Note: the PDK is modified. The flow below ran on IHP SG13G2 with a modified .lib file, in which the cells' delays, pin capacitances and power were randomly rescaled. The results are therefore not those of the original IHP SG13G2. The other PDK files (.lef, .gds, wire RC) are unchanged.

## src/rtl/xadc_drp_cobs_packetizer.sv

```systemverilog
// Reads one voltage and one current aux channel over DRP on each XADC EOS and streams
// the pair as a 6-byte COBS frame with 0x00 delimiter. Optional macro: XADC_PKT_DROP_CNT_EN.
module xadc_drp_cobs_packetizer #(
    parameter logic [6:0] VOLTAGE_DADDR = 7'h14,
    parameter logic [6:0] CURRENT_DADDR = 7'h1C
) (
    input  logic        xadc_dclk,
    input  logic        xadc_reset,
    output logic [6:0]  xadc_daddr,
    output logic        xadc_den,
    input  logic        xadc_drdy,
    input  logic [15:0] xadc_do,
    input  logic        xadc_eos,
    output logic [7:0]  packet_tdata,
    output logic        packet_tvalid,
    input  logic        packet_tready,
    output logic        packet_tlast
`ifdef XADC_PKT_DROP_CNT_EN
    ,
    output logic [15:0] dropped_count
`endif
);

    typedef enum logic [2:0] {IDLE, RD_V, WAIT_V, RD_I, WAIT_I, SEND} state_t;

    state_t      r_state, w_next;
    logic [15:0] r_v, r_c;
    logic [7:0]  r_buf [6];
    logic [2:0]  r_idx;
    logic        r_tvalid;
    logic [7:0]  w_pay [4];
    logic [7:0]  w_enc [5];
    logic [7:0]  w_run;
    logic        w_xfer;

    assign w_xfer = r_tvalid && packet_tready;

    always_comb begin
        w_next     = r_state;
        xadc_den   = 1'b0;
        xadc_daddr = 7'h00;
        case (r_state)
            IDLE:   if (xadc_eos) w_next = RD_V;
            RD_V:   begin xadc_den = 1'b1; xadc_daddr = VOLTAGE_DADDR; w_next = WAIT_V; end
            WAIT_V: begin xadc_daddr = VOLTAGE_DADDR; if (xadc_drdy) w_next = RD_I; end
            RD_I:   begin xadc_den = 1'b1; xadc_daddr = CURRENT_DADDR; w_next = WAIT_I; end
            WAIT_I: begin xadc_daddr = CURRENT_DADDR; if (xadc_drdy) w_next = SEND; end
            SEND:   if (w_xfer && r_idx == 3'd5) w_next = IDLE;
            default: w_next = IDLE;
        endcase
    end

    // COBS encode walking backwards: each zero takes the run length of what follows it.
    always_comb begin
        w_pay[0] = r_v[15:8];
        w_pay[1] = r_v[7:0];
        w_pay[2] = r_c[15:8];
        w_pay[3] = r_c[7:0];
        w_run    = 8'd1;
        for (int i = 0; i < 5; i++) w_enc[i] = 8'h00;
        for (int i = 3; i >= 0; i--) begin
            if (w_pay[i] == 8'h00) begin
                w_enc[i+1] = w_run;
                w_run      = 8'd1;
            end else begin
                w_enc[i+1] = w_pay[i];
                w_run      = w_run + 8'd1;
            end
        end
        w_enc[0] = w_run;
    end

    always_ff @(posedge xadc_dclk or negedge xadc_reset) begin
        if (!xadc_reset) begin
            r_state  <= IDLE;
            r_v      <= '0;
            r_c      <= '0;
            r_idx    <= '0;
            r_tvalid <= 1'b0;
            for (int i = 0; i < 6; i++) r_buf[i] <= '0;
        end else begin
            r_state <= w_next;
            if (r_state == WAIT_V && xadc_drdy) r_v <= xadc_do;
            if (r_state == WAIT_I && xadc_drdy) r_c <= xadc_do;
            // First SEND cycle latches the encoded frame; tvalid rises one cycle later.
            if (r_state == SEND) begin
                if (!r_tvalid) begin
                    for (int i = 0; i < 5; i++) r_buf[i] <= w_enc[i];
                    r_buf[5] <= 8'h00;
                    r_idx    <= 3'd0;
                    r_tvalid <= 1'b1;
                end else if (packet_tready) begin
                    if (r_idx == 3'd5) begin
                        r_tvalid <= 1'b0;
                        r_idx    <= 3'd0;
                    end else begin
                        r_idx <= r_idx + 3'd1;
                    end
                end
            end
        end
    end

    always_comb begin
        packet_tdata = 8'h00;
        if (r_tvalid) begin
            case (r_idx)
                3'd0: packet_tdata = r_buf[0];
                3'd1: packet_tdata = r_buf[1];
                3'd2: packet_tdata = r_buf[2];
                3'd3: packet_tdata = r_buf[3];
                3'd4: packet_tdata = r_buf[4];
                3'd5: packet_tdata = r_buf[5];
                default: packet_tdata = 8'h00;
            endcase
        end
    end

    assign packet_tvalid = r_tvalid;
    assign packet_tlast  = r_tvalid && (r_idx == 3'd5);

`ifdef XADC_PKT_DROP_CNT_EN
    logic [15:0] r_drop;
    always_ff @(posedge xadc_dclk or negedge xadc_reset) begin
        if (!xadc_reset)
            r_drop <= '0;
        else if (xadc_eos && r_state != IDLE && r_drop != 16'hFFFF)
            r_drop <= r_drop + 16'd1;
    end
    assign dropped_count = r_drop;
`endif

endmodule

```

## config.mk

```make
export PLATFORM = ihp-sg13g2
export DESIGN_NAME = xadc_drp_cobs_packetizer
export DESIGN_NICKNAME = d
export VERILOG_FILES = /design/src/rtl/xadc_drp_cobs_packetizer.sv
export SDC_FILE = /design/constraint.sdc
export NUM_CORES = 1
export LEC_CHECK = 0
export BUFFER_PORTS_ARGS = -buffer_cell sg13g2_buf_2
export CAP_MARGIN = 40
export CORE_UTILIZATION = 45
export DETAILED_ROUTE_END_ITERATION = 7
export HOLD_SLACK_MARGIN = 0.12
export LIB_FILES = /design/modified/sg13g2_stdcell_typ_1p20V_25C.lib
export PLACE_DENSITY = 0.65
export SKIP_CTS_REPAIR_TIMING = 1
export SYNTH_ARGS = -nofsm -noshare
export SYNTH_HDL_FRONTEND = slang
export SYNTH_SLANG_ARGS = --single-unit
```

## constraint.sdc

```tcl
create_clock -name xadc_dclk -period 1.6 [get_ports xadc_dclk]
set_input_delay 0.08 -clock xadc_dclk [delete_from_list [all_inputs] [get_ports xadc_dclk]]
set_output_delay 0.08 -clock xadc_dclk [all_outputs]
set_load 0.1 [all_outputs]
```

## ihp-sg13g2_excerpts/config.mk

```make
# From ihp-sg13g2/config.mk (excerpt)
# A value set with ?= is a default, which the design's own settings replace.
export DONT_USE_CELLS += \
sg13g2_lgcp_1 \
sg13g2_sighold \
sg13g2_slgcp_1 \
sg13g2_dfrbp_2
export CORE_MARGIN ?= 17.5
export PLACE_DENSITY ?= 0.65
export MIN_ROUTING_LAYER    ?= Metal2
export MAX_ROUTING_LAYER    ?= Metal5
```

## ihp-sg13g2_excerpts/tech.lef

```lef
# From ihp-sg13g2/lef/sg13g2_tech.lef (excerpt)
LAYER Metal1
  TYPE ROUTING ;
  DIRECTION HORIZONTAL ;
  PITCH 0.42 ;
  WIDTH 0.16 ;
END Metal1
LAYER Metal2
  TYPE ROUTING ;
  DIRECTION VERTICAL ;
  PITCH 0.48 ;
  WIDTH 0.20 ;
END Metal2
LAYER Metal3
  TYPE ROUTING ;
  DIRECTION HORIZONTAL ;
  PITCH 0.42 ;
  WIDTH 0.20 ;
END Metal3
LAYER Metal4
  TYPE ROUTING ;
  DIRECTION VERTICAL ;
  PITCH 0.48 ;
  WIDTH 0.20 ;
END Metal4
LAYER Metal5
  TYPE ROUTING ;
  DIRECTION HORIZONTAL ;
  PITCH 0.42 ;
  WIDTH 0.20 ;
END Metal5
# From ihp-sg13g2/lef/sg13g2_stdcell.lef (excerpt)
SITE CoreSite
  CLASS CORE ;
  SIZE 0.48 BY 3.78 ;
END CoreSite
```

## ihp-sg13g2_excerpts/setRC.tcl

```tcl
# From ihp-sg13g2/setRC.tcl (excerpt)
# kohm/um and pF/um, for estimates until the routed wires are extracted.
set_layer_rc -layer Metal2 -resistance 2.53519E-03 -capacitance 1.69121E-04
set_layer_rc -layer Metal3 -resistance 1.54329E-03 -capacitance 1.82832E-04
set_layer_rc -layer Metal4 -resistance 6.31424E-04 -capacitance 1.66454E-04
set_layer_rc -layer Metal5 -resistance 6.84051E-04 -capacitance 8.57431E-05
set_wire_rc -signal -resistance 2.07259E-03 -capacitance 1.73072E-04
set_wire_rc -clock -resistance 2.48603E-03 -capacitance 1.44812E-04
```

## ihp-sg13g2_excerpts/modified/cells.lib

```liberty
/* modified .lib (not the original values) */
/* An excerpt, not the whole library; the values are the modified ones that the flow read. It holds,
   for a selection of cell families, the type with the most instances after synthesis of the first
   run. Some cells of the worst setup path after synthesis of the first run are included. Some of
   that path's arcs have their delay table, with only the index points near the path's slews and
   loads. Further tables are examples, with their first few index points only. Everything else is
   left out. */
/* /design/modified/sg13g2_stdcell_typ_1p20V_25C.lib (modified) */
library (sg13g2_stdcell_typ_1p20V_25C) {
  delay_model : table_lookup;
  capacitive_load_unit (1,pf);
  leakage_power_unit : "1pW";
  time_unit : "1ns";
  voltage_unit : "1V";
  nom_voltage : 1.2;
  power_lut_template (POWER_7x7ds1) {
    variable_1 : input_transition_time;
    variable_2 : total_output_net_capacitance;
  }
  lu_table_template (TIMING_DELAY_7x7ds1) {
    variable_1 : input_net_transition;
    variable_2 : total_output_net_capacitance;
  }
  power_lut_template (passive_POWER_7x1ds1) {
    variable_1 : input_transition_time;
  }
  cell (sg13g2_a22oi_1) {
    area : 10.8486;
    cell_leakage_power : 302.726;
    pin (Y) {
      direction : "output";
      function : "!((A1*A2)+(B1*B2))";
      max_capacitance : 0.3;
      timing () {
        related_pin : "A1";
        timing_sense : negative_unate;
        timing_type : combinational;
        cell_rise (TIMING_DELAY_7x7ds1) {
          index_1 ("0.0186, 0.0966");
          index_2 ("0.001, 0.0234");
          values ( \
            "0.0648904, 0.22266", \
            "0.0984336, 0.262627" \
          );
        }
      }
    }
    pin (A1) {
      direction : "input";
      capacitance : 0.00325879;
      rise_capacitance : 0.0032346;
      fall_capacitance : 0.00328298;
    }
    pin (A2) {
      direction : "input";
      capacitance : 0.00325047;
      rise_capacitance : 0.00330441;
      fall_capacitance : 0.00319655;
    }
    pin (B1) {
      direction : "input";
      capacitance : 0.00318976;
      rise_capacitance : 0.0033338;
      fall_capacitance : 0.00304573;
    }
    pin (B2) {
      direction : "input";
      capacitance : 0.00316616;
      rise_capacitance : 0.00323273;
      fall_capacitance : 0.0030996;
    }
  }
  cell (sg13g2_and2_1) {
    area : 9.072;
    cell_leakage_power : 185.774;
    pin (X) {
      direction : "output";
      function : "(A*B)";
      max_capacitance : 0.3;
      timing () {
        related_pin : "A";
        timing_sense : positive_unate;
        timing_type : combinational;
        cell_rise (TIMING_DELAY_7x7ds1) {
          index_1 ("0.0186, 0.0966");
          index_2 ("0.001, 0.0234");
          values ( \
            "0.0769051, 0.156695", \
            "0.114245, 0.195164" \
          );
        }
      }
    }
    pin (A) {
      direction : "input";
      capacitance : 0.00244086;
      rise_capacitance : 0.0024426;
      fall_capacitance : 0.00243911;
    }
    pin (B) {
      direction : "input";
      capacitance : 0.00243468;
      rise_capacitance : 0.00248592;
      fall_capacitance : 0.00238343;
    }
  }
  cell (sg13g2_buf_1) {
    area : 7.2576;
    cell_leakage_power : 212.912;
    pin (X) {
      direction : "output";
      function : "A";
      max_capacitance : 0.3;
      timing () {
        related_pin : "A";
        timing_sense : positive_unate;
        timing_type : combinational;
        cell_rise (TIMING_DELAY_7x7ds1) {
          index_1 ("0.3294, 0.6408, 1.263");
          index_2 ("0.0648, 0.108");
          values ( \
            "0.352755, 0.48599", \
            "0.403637, 0.536378", \
            "0.476359, 0.609279" \
          );
        }
      }
    }
    pin (A) {
      direction : "input";
      capacitance : 0.00162964;
      rise_capacitance : 0.00165077;
      fall_capacitance : 0.00160852;
    }
  }
  cell (sg13g2_buf_8) {
    area : 23.5872;
    pin (X) {
      direction : "output";
      function : "A";
      max_capacitance : 2.4;
      timing () {
        related_pin : "A";
        timing_sense : positive_unate;
        timing_type : combinational;
        cell_fall (TIMING_DELAY_7x7ds1) {
          index_1 ("0.0186, 0.0966, 0.174");
          index_2 ("0.001, 0.1872");
          values ( \
            "0.0699753, 0.142728", \
            "0.11122, 0.185316", \
            "0.13868, 0.215178" \
          );
        }
      }
    }
    pin (A) {
      direction : "input";
      capacitance : 0.00616736;
      rise_capacitance : 0.00627037;
      fall_capacitance : 0.00606436;
    }
  }
  cell (sg13g2_dfrbpq_1) {
    area : 48.9888;
    cell_leakage_power : 750.459;
    pin (Q) {
      direction : "output";
      function : "IQ";
      max_capacitance : 0.3;
      timing () {
        related_pin : "CLK";
        timing_sense : non_unate;
        timing_type : rising_edge;
        cell_fall (TIMING_DELAY_7x7ds1) {
          index_1 ("0.0186, 0.0966");
          index_2 ("0.001, 0.0234");
          values ( \
            "0.143485, 0.19448", \
            "0.178461, 0.229573" \
          );
        }
      }
    }
    pin (CLK) {
      direction : "input";
      capacitance : 0.00196647;
      rise_capacitance : 0.00210824;
      fall_capacitance : 0.00180108;
      internal_power () {
        rise_power (passive_POWER_7x1ds1) {
          index_1 ("0.0186, 0.0966, 0.174");
          values ( \
            "0.0159074, 0.0153511, 0.0153891" \
          );
        }
      }
    }
    pin (D) {
      direction : "input";
      capacitance : 0.00100793;
      rise_capacitance : 0.00100077;
      fall_capacitance : 0.0010151;
    }
    pin (RESET_B) {
      direction : "input";
      capacitance : 0.00361153;
      rise_capacitance : 0.00361858;
      fall_capacitance : 0.00360565;
    }
    ff (IQ,IQN) {
      clear : "RESET_B'";
      clocked_on : "CLK";
      next_state : "D";
    }
  }
  cell (sg13g2_inv_1) {
    area : 5.4432;
    cell_leakage_power : 119.076;
    pin (Y) {
      direction : "output";
      function : "!(A)";
      max_capacitance : 0.3;
      timing () {
        related_pin : "A";
        timing_sense : negative_unate;
        timing_type : combinational;
        cell_rise (TIMING_DELAY_7x7ds1) {
          index_1 ("0.0186, 0.0966");
          index_2 ("0.001, 0.0234");
          values ( \
            "0.0154235, 0.0636727", \
            "0.0298751, 0.0955342" \
          );
        }
      }
    }
    pin (A) {
      direction : "input";
      capacitance : 0.00260938;
      rise_capacitance : 0.00265647;
      fall_capacitance : 0.0025623;
    }
  }
  cell (sg13g2_mux2_1) {
    area : 18.144;
    cell_leakage_power : 391.679;
    pin (X) {
      direction : "output";
      function : "(!S*A0)+(S*A1)";
      max_capacitance : 0.3;
      timing () {
        related_pin : "A0";
        timing_sense : positive_unate;
        timing_type : combinational;
        cell_rise (TIMING_DELAY_7x7ds1) {
          index_1 ("0.0186, 0.0966");
          index_2 ("0.001, 0.0234, 0.039");
          values ( \
            "0.0567666, 0.107509, 0.139404", \
            "0.0822841, 0.133266, 0.16523" \
          );
        }
      }
      internal_power () {
        related_pin : "S";
        rise_power (POWER_7x7ds1) {
          index_1 ("0.0186, 0.0966");
          index_2 ("0.001, 0.0234, 0.039");
          values ( \
            "0.0142505, 0.0148481, 0.0148912", \
            "0.0141071, 0.0146744, 0.0147661" \
          );
        }
      }
    }
    pin (A0) {
      direction : "input";
      capacitance : 0.00258591;
      rise_capacitance : 0.0026254;
      fall_capacitance : 0.00254641;
    }
    pin (A1) {
      direction : "input";
      capacitance : 0.00268269;
      rise_capacitance : 0.00272202;
      fall_capacitance : 0.00264336;
    }
    pin (S) {
      direction : "input";
      capacitance : 0.00469679;
      rise_capacitance : 0.00473983;
      fall_capacitance : 0.00465375;
    }
  }
  cell (sg13g2_nand2_1) {
    area : 7.2576;
    cell_leakage_power : 181.178;
    pin (Y) {
      direction : "output";
      function : "!(A*B)";
      max_capacitance : 0.3;
      timing () {
        related_pin : "A";
        timing_sense : negative_unate;
        timing_type : combinational;
        cell_rise (TIMING_DELAY_7x7ds1) {
          index_1 ("0.0186, 0.0966");
          index_2 ("0.001, 0.0234, 0.039");
          values ( \
            "0.0186288, 0.0712254, 0.106679", \
            "0.0358386, 0.106201, 0.142919" \
          );
        }
      }
    }
    pin (A) {
      direction : "input";
      capacitance : 0.00199129;
      rise_capacitance : 0.00202007;
      fall_capacitance : 0.00196251;
    }
    pin (B) {
      direction : "input";
      capacitance : 0.0020549;
      rise_capacitance : 0.00213626;
      fall_capacitance : 0.00197354;
    }
  }
  cell (sg13g2_nor2_1) {
    area : 7.2576;
    cell_leakage_power : 176.627;
    pin (Y) {
      direction : "output";
      function : "!(A+B)";
      max_capacitance : 0.3;
      timing () {
        related_pin : "A";
        timing_sense : negative_unate;
        timing_type : combinational;
        cell_rise (TIMING_DELAY_7x7ds1) {
          index_1 ("0.0186, 0.0966, 0.174");
          index_2 ("0.001, 0.0234");
          values ( \
            "0.0524349, 0.216146", \
            "0.0820133, 0.25505", \
            "0.098085, 0.288995" \
          );
        }
      }
    }
    pin (A) {
      direction : "input";
      capacitance : 0.0026758;
      rise_capacitance : 0.00265072;
      fall_capacitance : 0.00270088;
    }
    pin (B) {
      direction : "input";
      capacitance : 0.00256877;
      rise_capacitance : 0.00263364;
      fall_capacitance : 0.0025039;
    }
  }
  cell (sg13g2_o21ai_1) {
    area : 9.072;
    cell_leakage_power : 200.091;
    pin (Y) {
      direction : "output";
      function : "!((A1+A2)*B1)";
      max_capacitance : 0.3;
      timing () {
        related_pin : "A1";
        timing_sense : negative_unate;
        timing_type : combinational;
        cell_rise (TIMING_DELAY_7x7ds1) {
          index_1 ("0.0186, 0.0966");
          index_2 ("0.001, 0.0234");
          values ( \
            "0.046789, 0.156539", \
            "0.0667438, 0.179222" \
          );
        }
      }
      internal_power () {
        related_pin : "B1";
        rise_power (POWER_7x7ds1) {
          index_1 ("0.0186, 0.0966, 0.174");
          index_2 ("0.001, 0.0234");
          values ( \
            "0.00195054, 0.00254204", \
            "0.0017739, 0.00227019", \
            "0.00194467, 0.00210359" \
          );
        }
      }
    }
    pin (A1) {
      direction : "input";
      capacitance : 0.0023938;
      rise_capacitance : 0.00245957;
      fall_capacitance : 0.00232803;
    }
    pin (A2) {
      direction : "input";
      capacitance : 0.00237183;
      rise_capacitance : 0.00250455;
      fall_capacitance : 0.0022391;
    }
    pin (B1) {
      direction : "input";
      capacitance : 0.00227884;
      rise_capacitance : 0.00234273;
      fall_capacitance : 0.00221494;
    }
  }
  cell (sg13g2_or3_1) {
    area : 12.7008;
    cell_leakage_power : 180.446;
    pin (X) {
      direction : "output";
      function : "(A+B+C)";
      max_capacitance : 0.3;
      timing () {
        related_pin : "A";
        timing_sense : positive_unate;
        timing_type : combinational;
        cell_rise (TIMING_DELAY_7x7ds1) {
          index_1 ("0.0186, 0.0966");
          index_2 ("0.001, 0.0234, 0.039");
          values ( \
            "0.0748854, 0.153349, 0.204052", \
            "0.122313, 0.201233, 0.251891" \
          );
        }
      }
    }
    pin (A) {
      direction : "input";
      capacitance : 0.00189379;
      rise_capacitance : 0.00190151;
      fall_capacitance : 0.00188607;
    }
    pin (B) {
      direction : "input";
      capacitance : 0.00184517;
      rise_capacitance : 0.001872;
      fall_capacitance : 0.00181834;
    }
    pin (C) {
      direction : "input";
      capacitance : 0.00175425;
      rise_capacitance : 0.00182455;
      fall_capacitance : 0.00168395;
    }
  }
  cell (sg13g2_tielo) {
    area : 7.2576;
    cell_leakage_power : 115.696;
    pin (L_LO) {
      direction : "output";
      function : "0";
    }
  }
  cell (sg13g2_xnor2_1) {
    area : 14.5152;
    cell_leakage_power : 227.877;
    pin (Y) {
      direction : "output";
      function : "!(A^B)";
      max_capacitance : 0.3;
      timing () {
        related_pin : "B";
        timing_sense : non_unate;
        timing_type : combinational;
        cell_rise (TIMING_DELAY_7x7ds1) {
          index_1 ("0.0186, 0.0966, 0.174");
          index_2 ("0.0648, 0.108, 0.18");
          values ( \
            "0.490063, 0.780862, 1.2652", \
            "0.532675, 0.824043, 1.30836", \
            "0.573927, 0.865079, 1.35052" \
          );
        }
      }
    }
    pin (A) {
      direction : "input";
      capacitance : 0.00511583;
      rise_capacitance : 0.00514603;
      fall_capacitance : 0.00508563;
    }
    pin (B) {
      direction : "input";
      capacitance : 0.00463036;
      rise_capacitance : 0.00464975;
      fall_capacitance : 0.00461098;
    }
  }
}
```

The following results are with the modified .lib, not the original.
# Use of the excerpt's cells after synthesis of the first run
[synth_cells_by_type]
columns = ["cell_type", "n", "total_area_um2"]
rows = [
  ["dfrbpq_1", 74, 3625.2],
  ["mux2_1", 67, 1215.6],
  ["o21ai_1", 22, 199.6],
  ["nand2_1", 19, 137.9],
  ["a22oi_1", 14, 151.9],
  ["and2_1", 14, 127.0],
  ["buf_1", 11, 79.8],
  ["nor2_1", 11, 79.8],
  ["inv_1", 11, 59.9],
  ["buf_8", 7, 165.1],
  ["xnor2_1", 2, 29.0],
  ["or3_1", 1, 12.7],
  ["tielo", 1, 7.3],
  ["types not in the excerpt (17)", 44, 586.1],
  ["all cells", 298, 6476.9],
]

# Cell delays on the worst setup path before layout of the first run
# OpenSTA, ideal clock, no wires.
[synth_path_start]
kind = "register -> output"
launch_clock_arrival_ns = 0.0000
[synth_path_arcs]
columns = ["cell_type", "arc", "edges", "in_slew_ns", "output_load_pF", "arc_delay_ns"]
rows = [
  ["dfrbpq_1", "CLK -> Q", "rise -> fall", 0.0000, 0.0061, 0.1467],
  ["buf_8", "A -> X", "fall -> fall", 0.0270, 0.0186, 0.0813],
  ["nor2_1", "A -> Y", "fall -> rise", 0.0254, 0.0046, 0.0818],
  ["xnor2_1", "B -> Y", "rise -> rise", 0.0785, 0.1016, 0.7712],
  ["buf_1", "A -> X", "rise -> rise", 0.9938, 0.1000, 0.5531],
]
[synth_path_end]
arrival_ns = 1.6342
required_ns = 1.5200
setup_slack_ns = -0.1142

The following results are with the modified .lib, not the original.
==> results of run 1 <==
through the flow:
| step | util | hold slack (ps) | setup slack [ps] | cells |
|---|---|---|---|---|
| after global placement | 0.478 | 229 | 419 | 342 |
| after CTS | 0.510 | -123 | 27.2 | 365 |
| final | 0.535 | 240 | 142 | 385 |
| after floorplan | - | 152 | -24.4 | 301 |
| after global routing | 0.535 | 255 | 2.78 | 385 |
| after detailed placement | 0.478 | 230 | 390 | 342 |
cells in the mapped netlist, drive strengths merged:
library cell and n:
a21oi 4, or2 1, inv 11, nand3b 3, nand4 2, or3 1
and3 1, mux2 67, nand2 19, and2 14, nand2b 4, buf 25
nor4 8, a22oi 14, dfrbpq 74, o21ai 22, xnor2 2, nand3 3
tielo 1, a21o 3, nor3 1, nor2 12, nor2b 5, mux4 1
layer usage:
metal / share of wire / track usage / up-vias
Metal5: 0 / 0 / -
Metal4: 0.018 / 0 / 0
Metal3: 0.45 / 0.105 / 27
Metal2: 0.53 / 0.154 / 1047
Metal1: - / - / 1269
final timing paths:
kind | endpoint | startpoint | slack [ps]
worst max-delay path | packet_tdata[6] | r_idx[1] | 140
worst min-delay path | r_buf[17] | r_buf[17] | 240
worst max register to register | r_buf[21] | r_state[2] | 400
worst min register to register | r_buf[17] | r_buf[17] | 240
max in group asynchronous | r_c[13] | xadc_reset | 750
min in group asynchronous | r_buf[27] | xadc_reset | 400
sequential cells by signal, indices dropped and copies added, names as in the netlist:
name           cells
r_idx              3
r_v               16
r_state            3
packet_tvalid      1
r_buf             35
r_c               16
critical path: stages (launching register included):
cell and delay [ps]:
sg13g2_dfrbpq_1 210, sg13g2_buf_1 170, sg13g2_nor2b_2 140, sg13g2_a22oi_1 130
sg13g2_o21ai_1 70, sg13g2_and2_1 100, sg13g2_buf_2 230
cell type report:
type | count | area, sq um
Clock buffer | 23 | 446
Fill cell | 746 | 6510
Inverter | 11 | 59.9
Multi-Input combinational cell | 187 | 2450
Sequential cell | 74 | 3630
Tie cell | 4 | 29.0
Timing Repair Buffer | 86 | 882
cells by family (layout without fill, tap and decap cells):
logic type | count (synthesis) | in the layout
other | 1 | 4
AO/OA/AOI/OAI | 43 | 43
multiplexers | 68 | 68
buffers and inverters | 36 | 120
flip-flops | 74 | 74
AND/OR/NAND/NOR | 74 | 74
XOR/XNOR | 2 | 2
power groups by stage:
stage	Sequential [uW]	Clock, uW	Combinational (uW)
2_1_floorplan	5640	0	2350
3_3_place_gp	5890	0	2570
3_5_place_dp	5890	0	2590
4_1_cts	5850	1150	2600
5_1_grt	5950	1230	2820
6_report	5830	1130	2660
==> impl_metrics.yaml, run 1 <==
synth:
  synth_sequential_area_ratio: 0.560
  synth_comb_area_leader: "multiplexers"
  synth_top_area_frac: 0.560
  synth-xor-area-share: 0.00448
  netlist_top_cells_area: "sg13g2_dfrbpq_1 (56%), sg13g2_mux2_1 (19%), sg13g2_o21ai_1 (3.1%)"
  yosys-mux-area-fraction: 0.194
  yosys.area.top_type: "sg13g2_dfrbpq_1"
  synth.lib_cells_used.distinct: 30
  yosys.area_share.simple: 0.111
  syn-mean-instance-area_sq_um: 21.7
  synth_seq_cells: 74
  synth_compound_area_frac: 0.0658
  post_synth_inst_count: 298
  synth-warning-count: 1
  syn-cell-area_sq_mm: 0.00648
route:
  route.antenna.remaining_nets: 0
  drt-wirelength-per-cell_um: 27.7
  metal4_wirelength_um: 193
  drt-initial-drc-count: 120
  route.detailed.vias_per_inst: 6.09
  drc: 0
  metal2_length_um: 5690
  dr.pass1.iters: 4
  route.final.wire_length_um: 10700
  metal3_wirelength_um: 4780
  num_vias: 2343
sta:
  max_fanout_violation_count: 1
  fin_crit_sh: 0.911
  timing.max_slew.rel_slack: 0.898
  slew_violations: 0
  timing.fmax_ghz: 0.686
  timing.final.crit_period_ps: 1460
  setup_tns_ps: 0
  fin_worst_skew_ps: 6.17
  grt_setup_unrepaired: "false"
  finalHoldViolations: 0
  setup_viol_count_final: 0
  tightest_slew_ps: 256
cts:
  clkSinkCount: 74
  numCtsBuffers: 17
  cts_root_buffer: "sg13g2_buf_4"
  clkLatencyLatePin_ps: 330
  ctsLongestPathBuffers: 2
  htree_levels: 4
  cts.reportedPaths.clkPinSlew_ps: 30
  cts_tree: "done"
finish:
  flow.area_growth_from_synthesis_pct: 15.7
  final_common_cell: "sg13g2_dfrbpq_1"
  total_inserted_antenna_cells: 0
  design_area_sq_mm: 0.00749
  num-nets-final: 402
  post_route_cells_drive_above_1_share: 0.184
  most_used_cells_in_the_layout_excluding_fill_and_tap_cells: "sg13g2_dfrbpq_1 (74), sg13g2_mux2_1 (67), sg13g2_buf_2 (40)"
worst_setup_path:
  critPathRequiredTime_ps: 1520
  timing_worst_setup_path_type: "reg2out"
  worstPathMaxFanout: 8
  timing.critical_path.from_type: "flip-flop"
  r2r_worst_path_depth: 4
  setup.worst_path.end_class: "output pin"
  cp.arrival_ps: 1380
floorplanning:
  design.portCount: 39
  core_area_sq_mm: 0.0140
  fp-row-count: 31
  floorplan.die_area_sq_mm: 0.0240
  chipWidth_um: 155
  floorplan.initialDensity: 0.462
  fp.dieH_um: 155
  taps: 0
outcome:
  status: "complete, but fails checks"
  violations: "max-fanout violations"
global_routing:
  grt_util_overall: 0.0633
  global_route.overflow_total: 0
  via_count_of_the_first_global_routing_pass: 2471
  antenna_found_initial: 0
  wire_length_of_the_first_global_routing_pass_um: 16700
  grt_max_degree: 17
power:
  p_leak_uw: 0.888
  p_int_uw: 7470
  comb_power_share: 0.276
  netSwitchingPower_uw: 2150
  total_power_uw: 9620
  power_per_cell_area_mw_per_mm2: 1280
  net_switching_fraction_of_the_power: 0.223
  vdd.ir_drop.worst_mv: 13.8
  power.sequential.fraction: 0.607
  clockPowerShare: 0.117
place:
  detailed_place_hpwl_um: 8290
  port_buffers: 34
  finalWeightedCongestion: 0.462
  placed_cell_area_sq_mm: 0.00670
hold_path:
  hold_path_depth: 2
  worst_hold_path_type: "reg2reg"
job:
  cap_violations: 0
Power figures use the tool's default switching activity.
==> inputs of run 2 (changes only) <==
- ABC_AREA: default -> 1
The following results are with the modified .lib, not the original.
==> run 2 against run 1 <==
The flow still finishes with violations (max-fanout violations). Total power fell by 11%. Register-to-register slack got worse by 90 ps. Synthesized area rose by 3.6%. Largest power group unchanged. Highest routed layer is now Metal5. Wire length rose by 10%.
==> impl_metrics.yaml, run 2 <==
outcome:
  status: "complete, but fails checks"
  violations: "max-fanout violations"
floorplanning:
  taps: 0
  floorplan.die_area_sq_mm: 0.0247
  core_area_sq_mm: 0.0142
  design.portCount: 39
  chipWidth_um: 157
  floorplan.initialDensity: 0.472
  fp-row-count: 31
  fp.dieH_um: 157
route:
  dr.pass1.iters: 4
  drc: 0
  drt-wirelength-per-cell_um: 20.9
  drt-initial-drc-count: 130
  route.detailed.vias_per_inst: 5.53
  route.final.wire_length_um: 11800
  route.antenna.remaining_nets: 0
  num_vias: 3121
power:
  power_per_cell_area_mw_per_mm2: 1100
  netSwitchingPower_uw: 1970
  net_switching_fraction_of_the_power: 0.229
  comb_power_share: 0.239
  p_leak_uw: 0.855
  clockPowerShare: 0.133
  p_int_uw: 6620
  vdd.ir_drop.worst_mv: 17.2
  power.sequential.fraction: 0.628
sta:
  setup_tns_ps: 0
  grt_setup_unrepaired: "false"
  fin_crit_sh: 0.871
  slew_violations: 0
  fin_hold_ws_ps: 240
  tightest_slew_ps: 270
  final_critical_path_setup_slack_ps: 207
  max_fanout_violation_count: 1
  timing.final.crit_period_ps: 1390
  fin_worst_skew_ps: 4.01
  finalHoldViolations: 0
  timing.max_slew.rel_slack: 0.892
  timing.fmax_ghz: 0.718
  setup_viol_count_final: 0
worst_setup_path:
  cp_top_delay_family: "buffers and inverters"
  timing_worst_setup_path_type: "reg2out"
  worst_path_most_repeated_cell: "sg13g2_inv_1"
  setup.worst_path.end_class: "output pin"
  worstPathCellList: "inv_1 > nand2_1 > inv_1 > nand2_1 > o21ai_1 > o21ai_1 > inv_1 > buf_2"
  worst-path-buf-inv: 4
  critical_path.slowest_cell: "sg13g2_buf_2"
  timing.critical_path.from_type: "flip-flop"
  timing.critical_path.slowest_cell_delay_ps: 230
  cp.arrival_ps: 1310
  worstPathMaxFanout: 8
  critPathRequiredTime_ps: 1520
global_routing:
  grt_util_overall: 0.0685
  via_count_of_the_first_global_routing_pass: 3157
  wire_length_of_the_first_global_routing_pass_um: 18800
  global_route.overflow_total: 0
  grt_max_degree: 17
  antenna_found_initial: 0
place:
  detailed_place_hpwl_um: 9120
  port_buffers: 34
  pre_cts_slack_ps: 519
  finalWeightedCongestion: 0.482
finish:
  layout.core_utilization: 0.547
  largest-register: "r_buf"
  post_route_cells_drive_above_1_share: 0.110
  flip_flop_count_of_the_largest_register_all_copies_and_words_added: 35
  reg.largest.list: "r_buf (35), r_c (16), r_v (16)"
  final_common_cell: "sg13g2_nand2_1"
  flow.area_growth_from_synthesis_pct: 15.9
  total_inserted_antenna_cells: 0
  most_used_cells_in_the_layout_excluding_fill_and_tap_cells: "sg13g2_nand2_1 (124), sg13g2_inv_1 (115), sg13g2_o21ai_1 (97)"
  num-nets-final: 581
  final.fill_count: 821
synth:
  most_common_cell_in_the_synthesized_netlist: "sg13g2_nand2_1"
  netlist_top_cells_area: "sg13g2_dfrbpq_1 (54%), sg13g2_nand2_1 (13%), sg13g2_o21ai_1 (13%)"
  synth_top_area_frac: 0.540
  synth.lib_cells_used.distinct: 18
  syn-cell-area_sq_mm: 0.00671
  synth_sequential_area_ratio: 0.540
  synth-warning-count: 1
  synth_seq_cells: 74
  dominantRegCellSynth: "sg13g2_dfrbpq_1"
  synth.cells.most_frequent: "sg13g2_nand2_1 (124), sg13g2_inv_1 (115), sg13g2_o21ai_1 (97), sg13g2_dfrbpq_1 (74), sg13g2_nand3_1 (19)"
  syn-mean-instance-area_sq_um: 14.2
  yosys.area.top_type: "sg13g2_dfrbpq_1"
  post_synth_inst_count: 473
cts:
  clkLatencyLatePin_ps: 330
  clkSinkCount: 74
  cts_root_buffer: "sg13g2_buf_4"
  cts_tree: "done"
  cts.reportedPaths.clkPinSlew_ps: 30
  ctsLongestPathBuffers: 2
  numCtsBuffers: 17
  htree_levels: 4
hold_path:
  worst_hold_path_type: "reg2reg"
job:
  cap_violations: 0
[run 2: worst reg2reg max path: stages, from the launching register on]
cell and delay (ps):
sg13g2_dfrbpq_1 180, sg13g2_inv_1 50, sg13g2_nand2_1 50, sg13g2_inv_1 30, sg13g2_nand3_1 200, sg13g2_buf_1 170, sg13g2_o21ai_1 80, sg13g2_dlygate4sd3_1 430
[run 2: kinds of logic (layout without fill, tap and decap cells)]
group                  after synthesis  after routing  share of synthesized area
flip-flops                          74             74                      0.540
other                                1              4                    0.00108
AO/OA/AOI/OAI                       97             97                      0.131
buffers and inverters              141            229                      0.142
AND/OR/NAND/NOR                    160            160                      0.186
[run 2: stage by stage]
| stage | area, sq um | power, uW | cells |
|---|---|---|---|
| detailed placement | 6990 | 7460 | 520 |
| floorplan | 6740 | 6940 | 476 |
| global route | 7780 | 9010 | 564 |
| finish | 7780 | 8590 | 564 |
| global placement | 6990 | 7400 | 520 |
| CTS | 7440 | 8600 | 543 |
[run 2: power by group through the flow]
stage          sequential [uW]  clock [uW]  combinational (uW)
2_1_floorplan             5380           0                1560
5_1_grt                   5460        1250                2300
4_1_cts                   5400        1170                2030
6_report                  5390        1140                2050
3_3_place_gp              5420           0                1980
3_5_place_dp              5440           0                2020
[run 2: path summary, 6_finish.rpt]
kind | startpoint | endpoint | slack (ps) | depth (start not counted)
worst max-delay path | r_idx[1] | packet_tdata[3] | 210 | 8
worst min-delay path | r_buf[30] | r_buf[30] | 240 | 2
worst max register to register | r_state[2] | r_v[2] | 310 | 7
worst min register to register | r_buf[30] | r_buf[30] | 240 | 2
max in group asynchronous | xadc_reset | r_v[11] | 710 | 4
min in group asynchronous | xadc_reset | r_c[12] | 390 | 2
[run 2: final cells by class]
cell class | instances | area (sq um) | share of cell area
flip-flops and latches | 74 | 3630 | 0.466
multi-input cells | 257 | 2130 | 0.274
repair buffers | 88 | 891 | 0.114
inverters | 118 | 659 | 0.0846
clock buffers | 23 | 446 | 0.0573
tie cells | 4 | 29.0 | 0.00373
[run 2: per-layer routing]
| layer | GRT usage | up-vias | routed length, um |
|---|---|---|---|
| Metal1 | - | 1677 | - |
| Metal2 | 0.157 | 1356 | 5710 |
| Metal3 | 0.120 | 84 | 5680 |
| Metal4 | 0.00129 | 4 | 371 |
| Metal5 | 0 | - | 4 |
